==> config.mk <==
export PLATFORM = asap7
export DESIGN_NAME = fpdiv_iter_flat
export DESIGN_NICKNAME = d
export VERILOG_FILES = /design/src/rtl/fpdiv_pkg.sv /design/src/rtl/fpdiv_if.sv /design/src/rtl/fpdiv_lzc24.sv /design/src/rtl/fpdiv_iter.sv /design/src/flat_wrapper.sv
export SDC_FILE = /design/constraint.sdc
export NUM_CORES = 1
export LEC_CHECK = 0
export BUFFER_PORTS_ARGS = -buffer_cell BUFx2_ASAP7_75t_R
export CAP_MARGIN = 20
export CORE_ASPECT_RATIO = 1.2
export CORE_UTILIZATION = 56
export CORNER = TC
export DETAILED_ROUTE_END_ITERATION = 10
export GPL_TIMING_DRIVEN = 1
export PLACE_DENSITY = 0.74
export RECOVER_POWER = 25
export SLEW_MARGIN = 20
export SYNTH_ARGS = -nofsm -noshare
export SYNTH_HDL_FRONTEND = slang
export SYNTH_SLANG_ARGS = --single-unit
==> constraint.sdc <==
# times in ps, capacitances in fF
create_clock -name clk -period 2710 [get_ports clk]
set_clock_uncertainty 20 [all_clocks]
set_input_delay 0 -clock clk [delete_from_list [all_inputs] [get_ports clk]]
set_output_delay 0 -clock clk [all_outputs]
set_load 1 [all_outputs]
==> src/rtl/fpdiv_pkg.sv <==
// Shared types and binary32 constants for the iterative divider.
package fpdiv_pkg;

  typedef enum logic [2:0] {IDLE, PREP, DIV, ROUND, DONE} state_t;

  typedef struct packed {
    logic nv;
    logic dz;
    logic of;
    logic uf;
    logic nx;
  } flags_t;

  localparam int          F32_EXP_BIAS = 127;
  localparam int          F32_MANT_W   = 23;
  localparam logic [31:0] F32_QNAN     = 32'h7FC00000;
  localparam int          DIV_ITERS    = 26;

endpackage

==> src/rtl/fpdiv_if.sv <==
// Operand/result handshake bundle between a requester and fpdiv_iter.
interface fpdiv_if;
  import fpdiv_pkg::*;

  logic        in_valid;
  logic        in_ready;
  logic [31:0] dividend;
  logic [31:0] divisor;
  logic        out_valid;
  logic        out_ready;
  logic [31:0] quotient;
  flags_t      flags;

  modport master (
    output in_valid, dividend, divisor, out_ready,
    input  in_ready, out_valid, quotient, flags
  );

  modport slave (
    input  in_valid, dividend, divisor, out_ready,
    output in_ready, out_valid, quotient, flags
  );

endinterface

==> src/rtl/fpdiv_lzc24.sv <==
// Combinational leading-zero count of a 24-bit significand (24 when all zero).
module lzc24 (
  input  logic [23:0] value,
  output logic [4:0]  count
);

  // Scanning upward lets the highest set bit win.
  always_comb begin
    count = 5'd24;
    for (int i = 0; i < 24; i++) begin
      if (value[i]) count = 5'(23 - i);
    end
  end

endmodule

==> src/rtl/fpdiv_iter.sv <==
// Sequential binary32 divider: radix-2 restoring quotient, one bit per cycle, RNE rounding.
module fpdiv_iter
  import fpdiv_pkg::*;
(
  input logic   clk,
  input logic   rst_n,
  fpdiv_if.slave bus
);

  state_t      state, state_next;
  logic [4:0]  cnt;
  logic [31:0] a_reg, b_reg;
  logic [25:0] rem, quo;
  logic [31:0] result;
  flags_t      result_flags;

  logic [7:0]  ea_f, eb_f;
  logic [23:0] ma_raw, mb_raw, ma, mb;
  logic [4:0]  lza, lzb;
  logic signed [9:0] ea, eb, e_prep;
  logic        sign;
  logic        a_nan, b_nan, a_snan, b_snan, a_inf, b_inf, a_zero, b_zero;
  logic        special;
  logic [31:0] sp_result;
  flags_t      sp_flags;
  logic [26:0] step;

  function automatic logic [26:0] div_step(input logic [25:0] r, input logic [23:0] d);
    logic        ge;
    logic [25:0] diff;
    ge   = r >= {2'b00, d};
    diff = ge ? r - {2'b00, d} : r;
    return {ge, diff[24:0], 1'b0};
  endfunction

  function automatic logic [36:0] round_pack(input logic sgn, input logic signed [9:0] exp_in,
                                             input logic [25:0] qv, input logic rem_nz);
    logic [23:0]       sig;
    logic              guard, sticky, tiny, inc, ovf;
    logic signed [9:0] ex, shift_s;
    logic [4:0]        shamt;
    logic [50:0]       wide;
    logic [24:0]       sig_r;
    logic [9:0]        ex_m1;
    logic [32:0]       packed_v;
    logic [31:0]       res;
    flags_t            fl;
    if (qv[25]) begin
      sig = qv[25:2]; guard = qv[1]; sticky = qv[0] | rem_nz; ex = exp_in;
    end else begin
      sig = qv[24:1]; guard = qv[0]; sticky = rem_nz; ex = exp_in - 10'sd1;
    end
    // Tiny results denormalize before rounding; 26 places already clears everything.
    tiny    = (ex <= 10'sd0);
    shift_s = 10'sd1 - ex;
    shamt   = (shift_s > 10'sd26) ? 5'd26 : shift_s[4:0];
    wide    = {sig, guard, 26'b0} >> (tiny ? shamt : 5'd0);
    if (tiny) begin
      sig    = wide[50:27];
      guard  = wide[26];
      sticky = sticky | (|wide[25:0]);
      ex     = 10'sd1;
    end
    inc   = guard & (sticky | sig[0]);
    sig_r = {1'b0, sig} + {24'b0, inc};
    // Adding the significand onto (e-1)<<23 lets a rounding carry bump the exponent.
    ex_m1    = ex - 10'sd1;
    packed_v = {ex_m1, 23'b0} + {8'b0, sig_r};
    ovf      = packed_v[32:23] >= 10'd255;
    fl       = '0;
    fl.nx    = guard | sticky;
    fl.uf    = tiny & (guard | sticky);
    res      = {sgn, packed_v[30:0]};
    if (ovf) begin
      res   = {sgn, 8'hFF, 23'b0};
      fl.of = 1'b1;
      fl.nx = 1'b1;
    end
    return {fl, res};
  endfunction

  assign ea_f   = a_reg[30:23];
  assign eb_f   = b_reg[30:23];
  assign ma_raw = {|ea_f, a_reg[F32_MANT_W-1:0]};
  assign mb_raw = {|eb_f, b_reg[F32_MANT_W-1:0]};

  lzc24 u_lzc_a (.value(ma_raw), .count(lza));
  lzc24 u_lzc_b (.value(mb_raw), .count(lzb));

  assign ma     = ma_raw << lza;
  assign mb     = mb_raw << lzb;
  assign ea     = $signed({2'b00, (ea_f == 8'd0) ? 8'd1 : ea_f}) - $signed({5'b0, lza});
  assign eb     = $signed({2'b00, (eb_f == 8'd0) ? 8'd1 : eb_f}) - $signed({5'b0, lzb});
  assign e_prep = ea - eb + 10'(F32_EXP_BIAS);
  assign sign   = a_reg[31] ^ b_reg[31];

  assign a_nan  = (&ea_f) & (|a_reg[22:0]);
  assign b_nan  = (&eb_f) & (|b_reg[22:0]);
  assign a_snan = a_nan & ~a_reg[22];
  assign b_snan = b_nan & ~b_reg[22];
  assign a_inf  = (&ea_f) & ~(|a_reg[22:0]);
  assign b_inf  = (&eb_f) & ~(|b_reg[22:0]);
  assign a_zero = ~(|a_reg[30:0]);
  assign b_zero = ~(|b_reg[30:0]);

  always_comb begin
    special   = 1'b1;
    sp_result = F32_QNAN;
    sp_flags  = '0;
    if (a_nan || b_nan) begin
      sp_flags.nv = a_snan | b_snan;
    end else if ((a_zero && b_zero) || (a_inf && b_inf)) begin
      sp_flags.nv = 1'b1;
    end else if (a_inf) begin
      sp_result = {sign, 8'hFF, 23'b0};
    end else if (b_zero) begin
      sp_result   = {sign, 8'hFF, 23'b0};
      sp_flags.dz = 1'b1;
    end else if (a_zero || b_inf) begin
      sp_result = {sign, 31'b0};
    end else begin
      special = 1'b0;
    end
  end

  // Iteration 0 is taken on the PREP edge straight from the normalized dividend.
  assign step = div_step((state == PREP) ? {2'b00, ma} : rem, mb);

  always_comb begin
    state_next    = state;
    bus.in_ready  = 1'b0;
    bus.out_valid = 1'b0;
    case (state)
      IDLE: begin
        bus.in_ready = 1'b1;
        if (bus.in_valid) state_next = PREP;
      end
      PREP:  state_next = special ? DONE : DIV;
      DIV:   if (cnt == 5'(DIV_ITERS - 1)) state_next = ROUND;
      ROUND: state_next = DONE;
      DONE: begin
        bus.out_valid = 1'b1;
        if (bus.out_ready) state_next = IDLE;
      end
      default: state_next = IDLE;
    endcase
  end

  always_ff @(posedge clk or negedge rst_n) begin
    if (!rst_n) begin
      state        <= IDLE;
      cnt          <= '0;
      result       <= '0;
      result_flags <= '0;
    end else begin
      state <= state_next;
      if (state == PREP)     cnt <= 5'd1;
      else if (state == DIV) cnt <= cnt + 5'd1;
      if (state == PREP && special) begin
        result       <= sp_result;
        result_flags <= sp_flags;
      end else if (state == ROUND) begin
        {result_flags, result} <= round_pack(sign, e_prep, quo, |rem);
      end
    end
  end

  always_ff @(posedge clk) begin
    if (state == IDLE && bus.in_valid) begin
      a_reg <= bus.dividend;
      b_reg <= bus.divisor;
    end
    if (state == PREP || state == DIV) begin
      quo <= {quo[24:0], step[26]};
      rem <= step[25:0];
    end
  end

  assign bus.quotient = result;
  assign bus.flags    = result_flags;

endmodule

==> src/flat_wrapper.sv <==
// flat-port wrapper written by rule: the top's interface ports become plain ports
module fpdiv_iter_flat import fpdiv_pkg::*;
  (clk, rst_n, bus_in_valid, bus_dividend, bus_divisor, bus_out_ready, bus_in_ready, bus_out_valid, bus_quotient, bus_flags);
  fpdiv_if bus_i ();
  input logic clk;
  input logic rst_n;
  input wire logic [$bits(bus_i.in_valid)-1:0] bus_in_valid;
  input wire logic [$bits(bus_i.dividend)-1:0] bus_dividend;
  input wire logic [$bits(bus_i.divisor)-1:0] bus_divisor;
  input wire logic [$bits(bus_i.out_ready)-1:0] bus_out_ready;
  output wire logic [$bits(bus_i.in_ready)-1:0] bus_in_ready;
  output wire logic [$bits(bus_i.out_valid)-1:0] bus_out_valid;
  output wire logic [$bits(bus_i.quotient)-1:0] bus_quotient;
  output wire logic [$bits(bus_i.flags)-1:0] bus_flags;
  assign bus_i.in_valid = bus_in_valid;
  assign bus_i.dividend = bus_dividend;
  assign bus_i.divisor = bus_divisor;
  assign bus_i.out_ready = bus_out_ready;
  assign bus_in_ready = bus_i.in_ready;
  assign bus_out_valid = bus_i.out_valid;
  assign bus_quotient = bus_i.quotient;
  assign bus_flags = bus_i.flags;
  fpdiv_iter u_core (.clk(clk), .rst_n(rst_n), .bus(bus_i));
endmodule
==> results.json, run 1 <==
{
  "dr_wl_m4_um": 787,
  "worstMarginPinSlew_ps": 344,
  "final_hold_viol_count": 0,
  "drive_gt1_share_pct": 45.2,
  "post-route-min-period_ps": 1645,
  "htreeDepth": 4,
  "tns_ps": 0,
  "root_buffer": "BUFx8",
  "synthFlopType": "DFFHQNx1",
  "synth_seq_cells": 160,
  "synth_cell_types": 53,
  "wl_m2_um": 2170,
  "relSlewSlack_pct": -7.45,
  "layout.cells.most_common": "BUFx2",
  "synthArstFlopShare_pct": 28.1,
  "rsz0062_at_grt": "false",
  "cp.arrival_ps": 1680,
  "final.period_utilization_pct": 60.7,
  "max_clock_freq_mhz": 608,
  "path_clk_slew_ps": 17,
  "diodes": 0,
  "maxSlewViolCount": 42,
  "area_growth_syn_to_layout_pct": 15.9,
  "grt_max_degree": 113,
  "syn_area_um2": 253,
  "clk_path_buf_depth": 2,
  "setup_viol": 0,
  "cpPeakStageDelay_ps": 114,
  "critPathBufInv": 2,
  "die_w_um": 21.4,
  "drt_first_pass_iters": 4,
  "drcViolationCount": 0,
  "ys_seq_area_share_pct": 20.0,
  "hp-class": "in -> async",
  "maxCapViolCount": 0,
  "grt_usage_pct": 15.7,
  "antenna_left": 0,
  "dpl_cell_area_um2": 257,
  "fp.dieArea_um2": 542,
  "final_cell_mix": "BUFx2 (506), AO21x1 (240), AND2x2 (157), NAND2x1 (135), NOR2x1 (135)",
  "path_delay_family": "simple AND/OR/NAND/NOR gates",
  "insertion_delay_ps": 84,
  "wl_um": 7210,
  "die_h_um": 25.3,
  "wl_m3_um": 3920,
  "syn_avg_cell_area_um2": 0.118,
  "grt_overflow_total": 0,
  "grt_pass1_vias": 21111,
  "crit_slowest_cell": "NAND3x1",
  "drtIter0Drc": 654,
  "cts_buffers": 17,
  "postCtsSetupBuffers": 0,
  "path_max_fanout": 30,
  "nNetsFinal": 2644,
  "rows": 86,
  "worstReg2RegStart": "u_core.b_reg[20]$_DFFE_PP_",
  "grt_pass1_wl_um": 11100,
  "final_cell_area_um2": 294,
  "core_area_um2": 450,
  "via_count": 23573,
  "ys.warnings.count": 1,
  "post_cts_resized": 0,
  "outcome": "complete, but fails checks",
  "holdWs_ps": 3.14,
  "dp_hpwl_um": 4940,
  "wire_per_inst_um": 2.62,
  "start_kind": "register",
  "violations": "slew limit",
  "cts_sinks": 160,
  "initial_core_util_pct": 56.3,
  "dp_cells": 2321,
  "crit_start": "u_core.b_reg[20]$_DFFE_PP_",
  "worstPathRequired_ps": 2744,
  "fin_cells": 2754,
  "critPathKind": "reg -> reg",
  "cts_tree": "built",
  "viasPerCell": 8.56,
  "gp_congestion": 0.624,
  "pin_count": 107,
  "synthesis.instances": 2143,
  "endpoint_kind": "register",
  "portBuffers": 106
}
layout make-up:
cell class	instances	area [um2]
tap	172	5.02
sequential	160	50.6
tie	45	1.97
timing repair buffer	514	37.8
clock inverter	9	1.06
multi-input combinational	1701	185
fill	2074	156
clock buffer	23	6.34
inverter	130	5.76
cells in the mapped netlist (4+ instances only):
master       number  area, um2
AO21x1          240       21.0
AND2x2          157       13.7
NAND2x1         135       11.8
NOR2x1          135       11.8
INVx1           127       5.55
BUFx2           126       9.19
OA211x2         116       13.5
DFFHQNx1        115       33.5
OA21x2          104       10.6
AOI21x1          92       10.7
AND3x1           78       6.82
OR3x1            76       6.65
XNOR2x2          70       11.2
AND4x1           68       6.94
OR2x2            60       5.25
OAI21x1          49       5.72
DFFASRHQNx1      45       17.1
OR4x1            42       4.29
AO211x2          37       8.63
AO32x1           33       3.85
AOI211x1         21       3.67
XOR2x2           21       3.37
NAND3x1          19       3.05
BUFx3            17       1.49
MAJx2            17       2.23
AO221x1          16       2.33
AND5x1           14       1.63
AOI22x1          14       2.04
OR5x1            13       1.52
AO22x1           11       1.44
OA22x2            8       1.17
OA31x2            8       1.75
FAx1              7       1.43
NOR3x1            7       1.12
OAI22x1           7       1.02
AOI221x1          5       1.02
BUFx6f            5      0.729
AO31x2            4      0.933
worst paths after layout:
kind / endpoint / slack [ps] / cells past startpoint
worst max-delay path: u_core.bus.quotient[28]$_DFFE_PN0P_ / 1065 / 28
max in group asynchronous: u_core.state[0]$_DFFE_PN0P_ / 2604 / 6
worst min register to register: u_core.rem[25]$_DFFE_PP_ / 34 / 1
worst max register to register: u_core.bus.quotient[28]$_DFFE_PN0P_ / 1065 / 28
worst min-delay path: u_core.bus.quotient[2]$_DFFE_PN0P_ / 3 / 6
min in group clk: u_core.state[2]$_DFFE_PN0P_ / 6 / 8
kinds of logic after synthesis:
| family | synth area share (%) |
|---|---|
| buffers and inverters | 6.91 |
| and+or+nand+nor | 30.0 |
| xor gates and xnor gates | 5.83 |
| DFF | 20.0 |
| other | 0.0173 |
| adders and majority gates | 1.44 |
| AOI/OAI and AO/OA | 35.8 |
worst reg2reg max path, delay by kind of cell (launching register included):
kind,cells,stage delay [ps]
xor+xnor,1,37
buf+inv,2,67
compound gates,10,489
fa+ha+maj,1,114
flops,1,88
simple gates,14,800
routing by layer:
layer / vias up / global-route usage (%) / share of wire [%]
M1: 8583 / - / -
M2: 12577 / 31.4 / 30
M3: 2124 / 36.1 / 54
M4: 283 / 2.78 / 11
M5: 6 / 5.40 / 4.7
M6: 0 / 0 / 0.014
M7: - / 0 / 0
repair_timing:
action | CTS | global route
hold buffers | 399 | 0
hold endpoints to repair | 111 | 0
endpoints found under the setup margin | 0 | 0
metrics by stage:
stage,utilization (%),setup slack [ps]
final,65.3,1065
after floorplan,-,1435
after global routing,65.3,1023
after global placement,57.1,1122
after detailed placement,57.1,1087
after CTS,65.2,1073
Power of run 1 is left out: the tool's default activity adds up to more than one toggle a clock period on the data nets, which glitch-free logic cannot reach.
==> run 2, diff against run 1 <==
clock period = 1720 ps   (was 2710 ps; I/O delays follow)
==> results.json, run 2 (synthesis gave the netlist of run 1 again) <==
{
  "critPathBufInv": 2,
  "cts_buffers": 17,
  "hp-class": "in -> reg",
  "diodes": 0,
  "relSlewSlack_pct": 20.3,
  "wl_m2_um": 2190,
  "wire_per_inst_um": 2.59,
  "dr_wl_m4_um": 784,
  "root_buffer": "BUFx8",
  "maxCapViolCount": 0,
  "final_core_util_pct": 65.1,
  "area_growth_syn_to_layout_pct": 15.6,
  "grt_pass1_wl_um": 10900,
  "nNetsFinal": 2636,
  "outcome": "finished, final reports clean",
  "tns_ps": 0,
  "critPathKind": "reg -> reg",
  "initial_core_util_pct": 56.3,
  "grt_overflow_total": 0,
  "gp_congestion": 0.626,
  "rows": 86,
  "post-route-min-period_ps": 1614,
  "pin_count": 107,
  "path_max_fanout": 50,
  "endpoint_kind": "register",
  "insertion_delay_ps": 85,
  "cts_sinks": 160,
  "cpPeakStageDelay_ps": 118,
  "final_hold_viol_count": 0,
  "layout.cells.most_common": "BUFx2",
  "clk_path_buf_depth": 2,
  "regArea_um2": 50.6,
  "final_cell_mix": "BUFx2 (498), AO21x1 (239), AND2x2 (157), NAND2x1 (135), NOR2x1 (135)",
  "die_w_um": 21.4,
  "drt_first_pass_iters": 4,
  "via_count": 23360,
  "wl_m3_um": 3850,
  "grt_usage_pct": 15.5,
  "path_clk_slew_ps": 15,
  "antenna_left": 0,
  "crit_slowest_cell": "FAx1",
  "setup_viol": 0,
  "drcViolationCount": 0,
  "fp.dieArea_um2": 542,
  "max_clock_freq_mhz": 620,
  "multi_input_area_um2": 185,
  "core_area_um2": 450,
  "dp_hpwl_um": 4880,
  "maxSlewViolCount": 0,
  "worstMarginPinSlew_ps": 255,
  "grt_max_degree": 76,
  "worstPathRequired_ps": 1757,
  "grt_pass1_vias": 20637,
  "portBuffers": 106,
  "start_kind": "register",
  "drtIter0Drc": 656,
  "path_delay_family": "simple AND/OR/NAND/NOR gates",
  "die_h_um": 25.3,
  "viasPerCell": 8.51,
  "cts_tree": "built",
  "cpMostUsedCell": "OA21x2",
  "final.period_utilization_pct": 93.8,
  "drive_gt1_share_pct": 45.1,
  "holdWs_ps": 3.36,
  "htreeDepth": 4,
  "wl_um": 7110,
  "nFillCells": 2087,
  "rsz0062_at_grt": "false",
  "cp.arrival_ps": 1651
}
-- run 2: changes by cell type in the layout (fill, tap and decap cells not counted), sizes merged --
cell	previous run	this run
BUF	537	529
CKINVDC	1	0
INV	138	139
-- run 2: repair_timing --
| action | 4_1_cts | 5_1_grt |
|---|---|---|
| resized for setup | 0 | 0 |
| setup buffers | 0 | 0 |
| hold buffers | 390 | 0 |
| hold endpoints to repair | 111 | 0 |
-- run 2: final timing paths --
check                                                start                             endpoint  slack (ps)  cells after the start
worst max-delay path            u_core.b_reg[20]$_DFFE_PP_  u_core.bus.quotient[25]$_DFFE_PN0P_         106                     29
worst min-delay path                         bus_out_ready          u_core.state[2]$_DFFE_PN0P_           3                      8
worst max register to register  u_core.b_reg[20]$_DFFE_PP_  u_core.bus.quotient[25]$_DFFE_PN0P_         106                     29
worst min register to register    u_core.rem[25]$_DFFE_PP_             u_core.rem[25]$_DFFE_PP_          35                      1
max in group asynchronous                            rst_n            u_core.cnt[1]$_DFFE_PN0P_        1617                      6
min in group asynchronous                            rst_n  u_core.bus.quotient[10]$_DFFE_PN0P_           4                      6
-- run 2: worst reg2reg max path, delay by kind of cell, from the launching register on --
family / cells / stage delay (ps)
AOI/OAI and AO/OA: 12 / 566
xor gates and xnor gates: 1 / 38
adders and majority gates: 1 / 118
buffers and inverters: 2 / 68
DFF: 1 / 86
and+or+nand+nor: 13 / 691
-- run 2: final cells by class --
type,count,share of cell area (%)
multi-input cells,1701,63.2
flip-flops and latches,160,17.3
repair buffers,506,12.6
clock buffers,23,2.24
inverters,130,1.96
well taps,172,1.71
tie cells,45,0.672
clock inverters,9,0.289
-- run 2: layer usage --
layer	vias to the layer above	global-route usage [%]	part of all wire, %
M4	200	2.42	11
M1	8568	-	-
M5	2	4.75	3.9
M3	2048	35.2	54
M2	12542	32.1	31
M7	-	0	0
M6	0	0	0
-- run 2: metrics by stage --
stage	cells	instance area, um2	setup WS (ps)
5_1_grt	2746	293	74.7
3_5_place_dp	2324	257	136
6_report	2746	293	106
2_1_floorplan	2187	255	445
4_1_cts	2746	293	124
3_3_place_gp	2324	257	174
Power of run 2 is left out for the same reason.
==> run 3, diff against run 2 <==
CORE_UTILIZATION = 60   (was 56)
PLACE_DENSITY = 0.79   (was 0.74)
==> results.json, run 3 (synthesis gave the netlist of run 1 again) <==
{
  "max_clock_freq_mhz": 608,
  "die_w_um": 20.8,
  "path_max_fanout": 30,
  "htreeDepth": 4,
  "highest_layer": "M6",
  "die_h_um": 24.5,
  "area_growth_syn_to_layout_pct": 15.8,
  "initial_core_util_pct": 60.5,
  "regArea_um2": 50.6,
  "fin_ws_ps": 75.6,
  "drtIter0Drc": 695,
  "dr_wl_m4_um": 875,
  "drcViolationCount": 0,
  "start_kind": "register",
  "relSlewSlack_pct": 17.5,
  "tns_ps": 0,
  "dp_hpwl_um": 4770,
  "insertion_delay_ps": 85,
  "nNetsFinal": 2645,
  "cts_tree": "built",
  "r2r_slack_ps": 76,
  "place_ws_ps": 132,
  "layout.cells.most_common": "BUFx2",
  "rows": 83,
  "wl_um": 7120,
  "grt_usage_pct": 16.4,
  "postCtsSetupBuffers": 0,
  "wl_m2_um": 2120,
  "via_count": 23601,
  "grt_overflow_total": 0,
  "post-route-min-period_ps": 1644,
  "maxCapViolCount": 0,
  "cts_sinks": 160,
  "grt_max_degree": 117,
  "outcome": "finished, final reports clean",
  "wl_m3_um": 3790,
  "final_hold_viol_count": 0,
  "setup_viol": 0,
  "cp.arrival_ps": 1679,
  "worstPathRequired_ps": 1755,
  "portBuffers": 106,
  "final_cell_mix": "BUFx2 (506), AO21x1 (240), AND2x2 (157), NAND2x1 (135), NOR2x1 (135)",
  "final.period_utilization_pct": 95.6,
  "drt_first_pass_iters": 4,
  "core_area_um2": 419,
  "root_buffer": "BUFx8",
  "crit_slowest_cell": "NAND3x1",
  "wire_per_inst_um": 2.59,
  "maxSlewViolCount": 0,
  "diodes": 0,
  "endpoint_kind": "register",
  "antenna_left": 0,
  "fp.dieArea_um2": 509,
  "critPathKind": "reg -> reg",
  "hp-class": "in -> reg",
  "nFillCells": 1821,
  "final_core_util_pct": 70.1,
  "grt_pass1_wl_um": 11000,
  "worstMarginPinSlew_ps": 264,
  "grt_pass1_vias": 21083,
  "multi_input_area_um2": 185,
  "path_clk_slew_ps": 15,
  "cpPeakStageDelay_ps": 113,
  "post_cts_resized": 0,
  "pin_count": 107,
  "cts_buffers": 17,
  "clk_path_buf_depth": 2,
  "rsz0062_at_grt": "false",
  "gp_congestion": 0.660,
  "drive_gt1_share_pct": 45.2,
  "viasPerCell": 8.59
}
run 3: worst max-delay path: cells and delay by family, from the launching register on:
| kind | cells | cell delay (ps) |
|---|---|---|
| AOI/OAI and AO/OA | 10 | 482 |
| xor gates and xnor gates | 1 | 38 |
| adders and majority gates | 1 | 110 |
| buffers and inverters | 2 | 66 |
| DFF | 1 | 88 |
| and+or+nand+nor | 14 | 788 |
run 3: final timing paths:
kind | start | end | depth (start not counted)
max | u_core.b_reg[20]$_DFFE_PP_ | u_core.bus.quotient[26]$_DFFE_PN0P_ | 28
min | bus_out_ready | u_core.state[2]$_DFFE_PN0P_ | 8
max reg2reg | u_core.b_reg[20]$_DFFE_PP_ | u_core.bus.quotient[26]$_DFFE_PN0P_ | 28
min reg2reg | u_core.rem[25]$_DFFE_PP_ | u_core.rem[25]$_DFFE_PP_ | 1
max in group asynchronous | rst_n | u_core.bus.quotient[31]$_DFFE_PN0P_ | 6
min in group asynchronous | rst_n | u_core.bus.quotient[10]$_DFFE_PN0P_ | 6
run 3: timing repair:
item / CTS / global route
endpoints found under the hold margin: 111 / 0
setup endpoints to repair: 0 / 0
hold buffers: 399 / 0
run 3: cell type report:
class                      count  area share (%)
tap                          166            1.65
sequential                   160            17.2
clock inverter                12           0.467
clock buffer                  20            1.97
inverter                     130            1.96
tie                           45           0.671
timing repair buffer         515            12.9
multi-input combinational   1701            63.1
run 3: stage by stage:
step	hold slack (ps)	std cells	cell area (um2)
3_5_place_dp	5.02	2316	257
4_1_cts	3.27	2747	293
3_3_place_gp	4.87	2316	257
2_1_floorplan	-41.2	2187	255
5_1_grt	3.90	2749	293
6_report	3.61	2749	293
run 3: metal layers:
metal  vias up  GRT usage [%]
M7           -              0
M4         308           3.37
M6           0              0
M5           2           5.61
M1        8585              -
M2       12459           33.5
M3        2247           36.8
Power of run 3 is left out for the same reason.
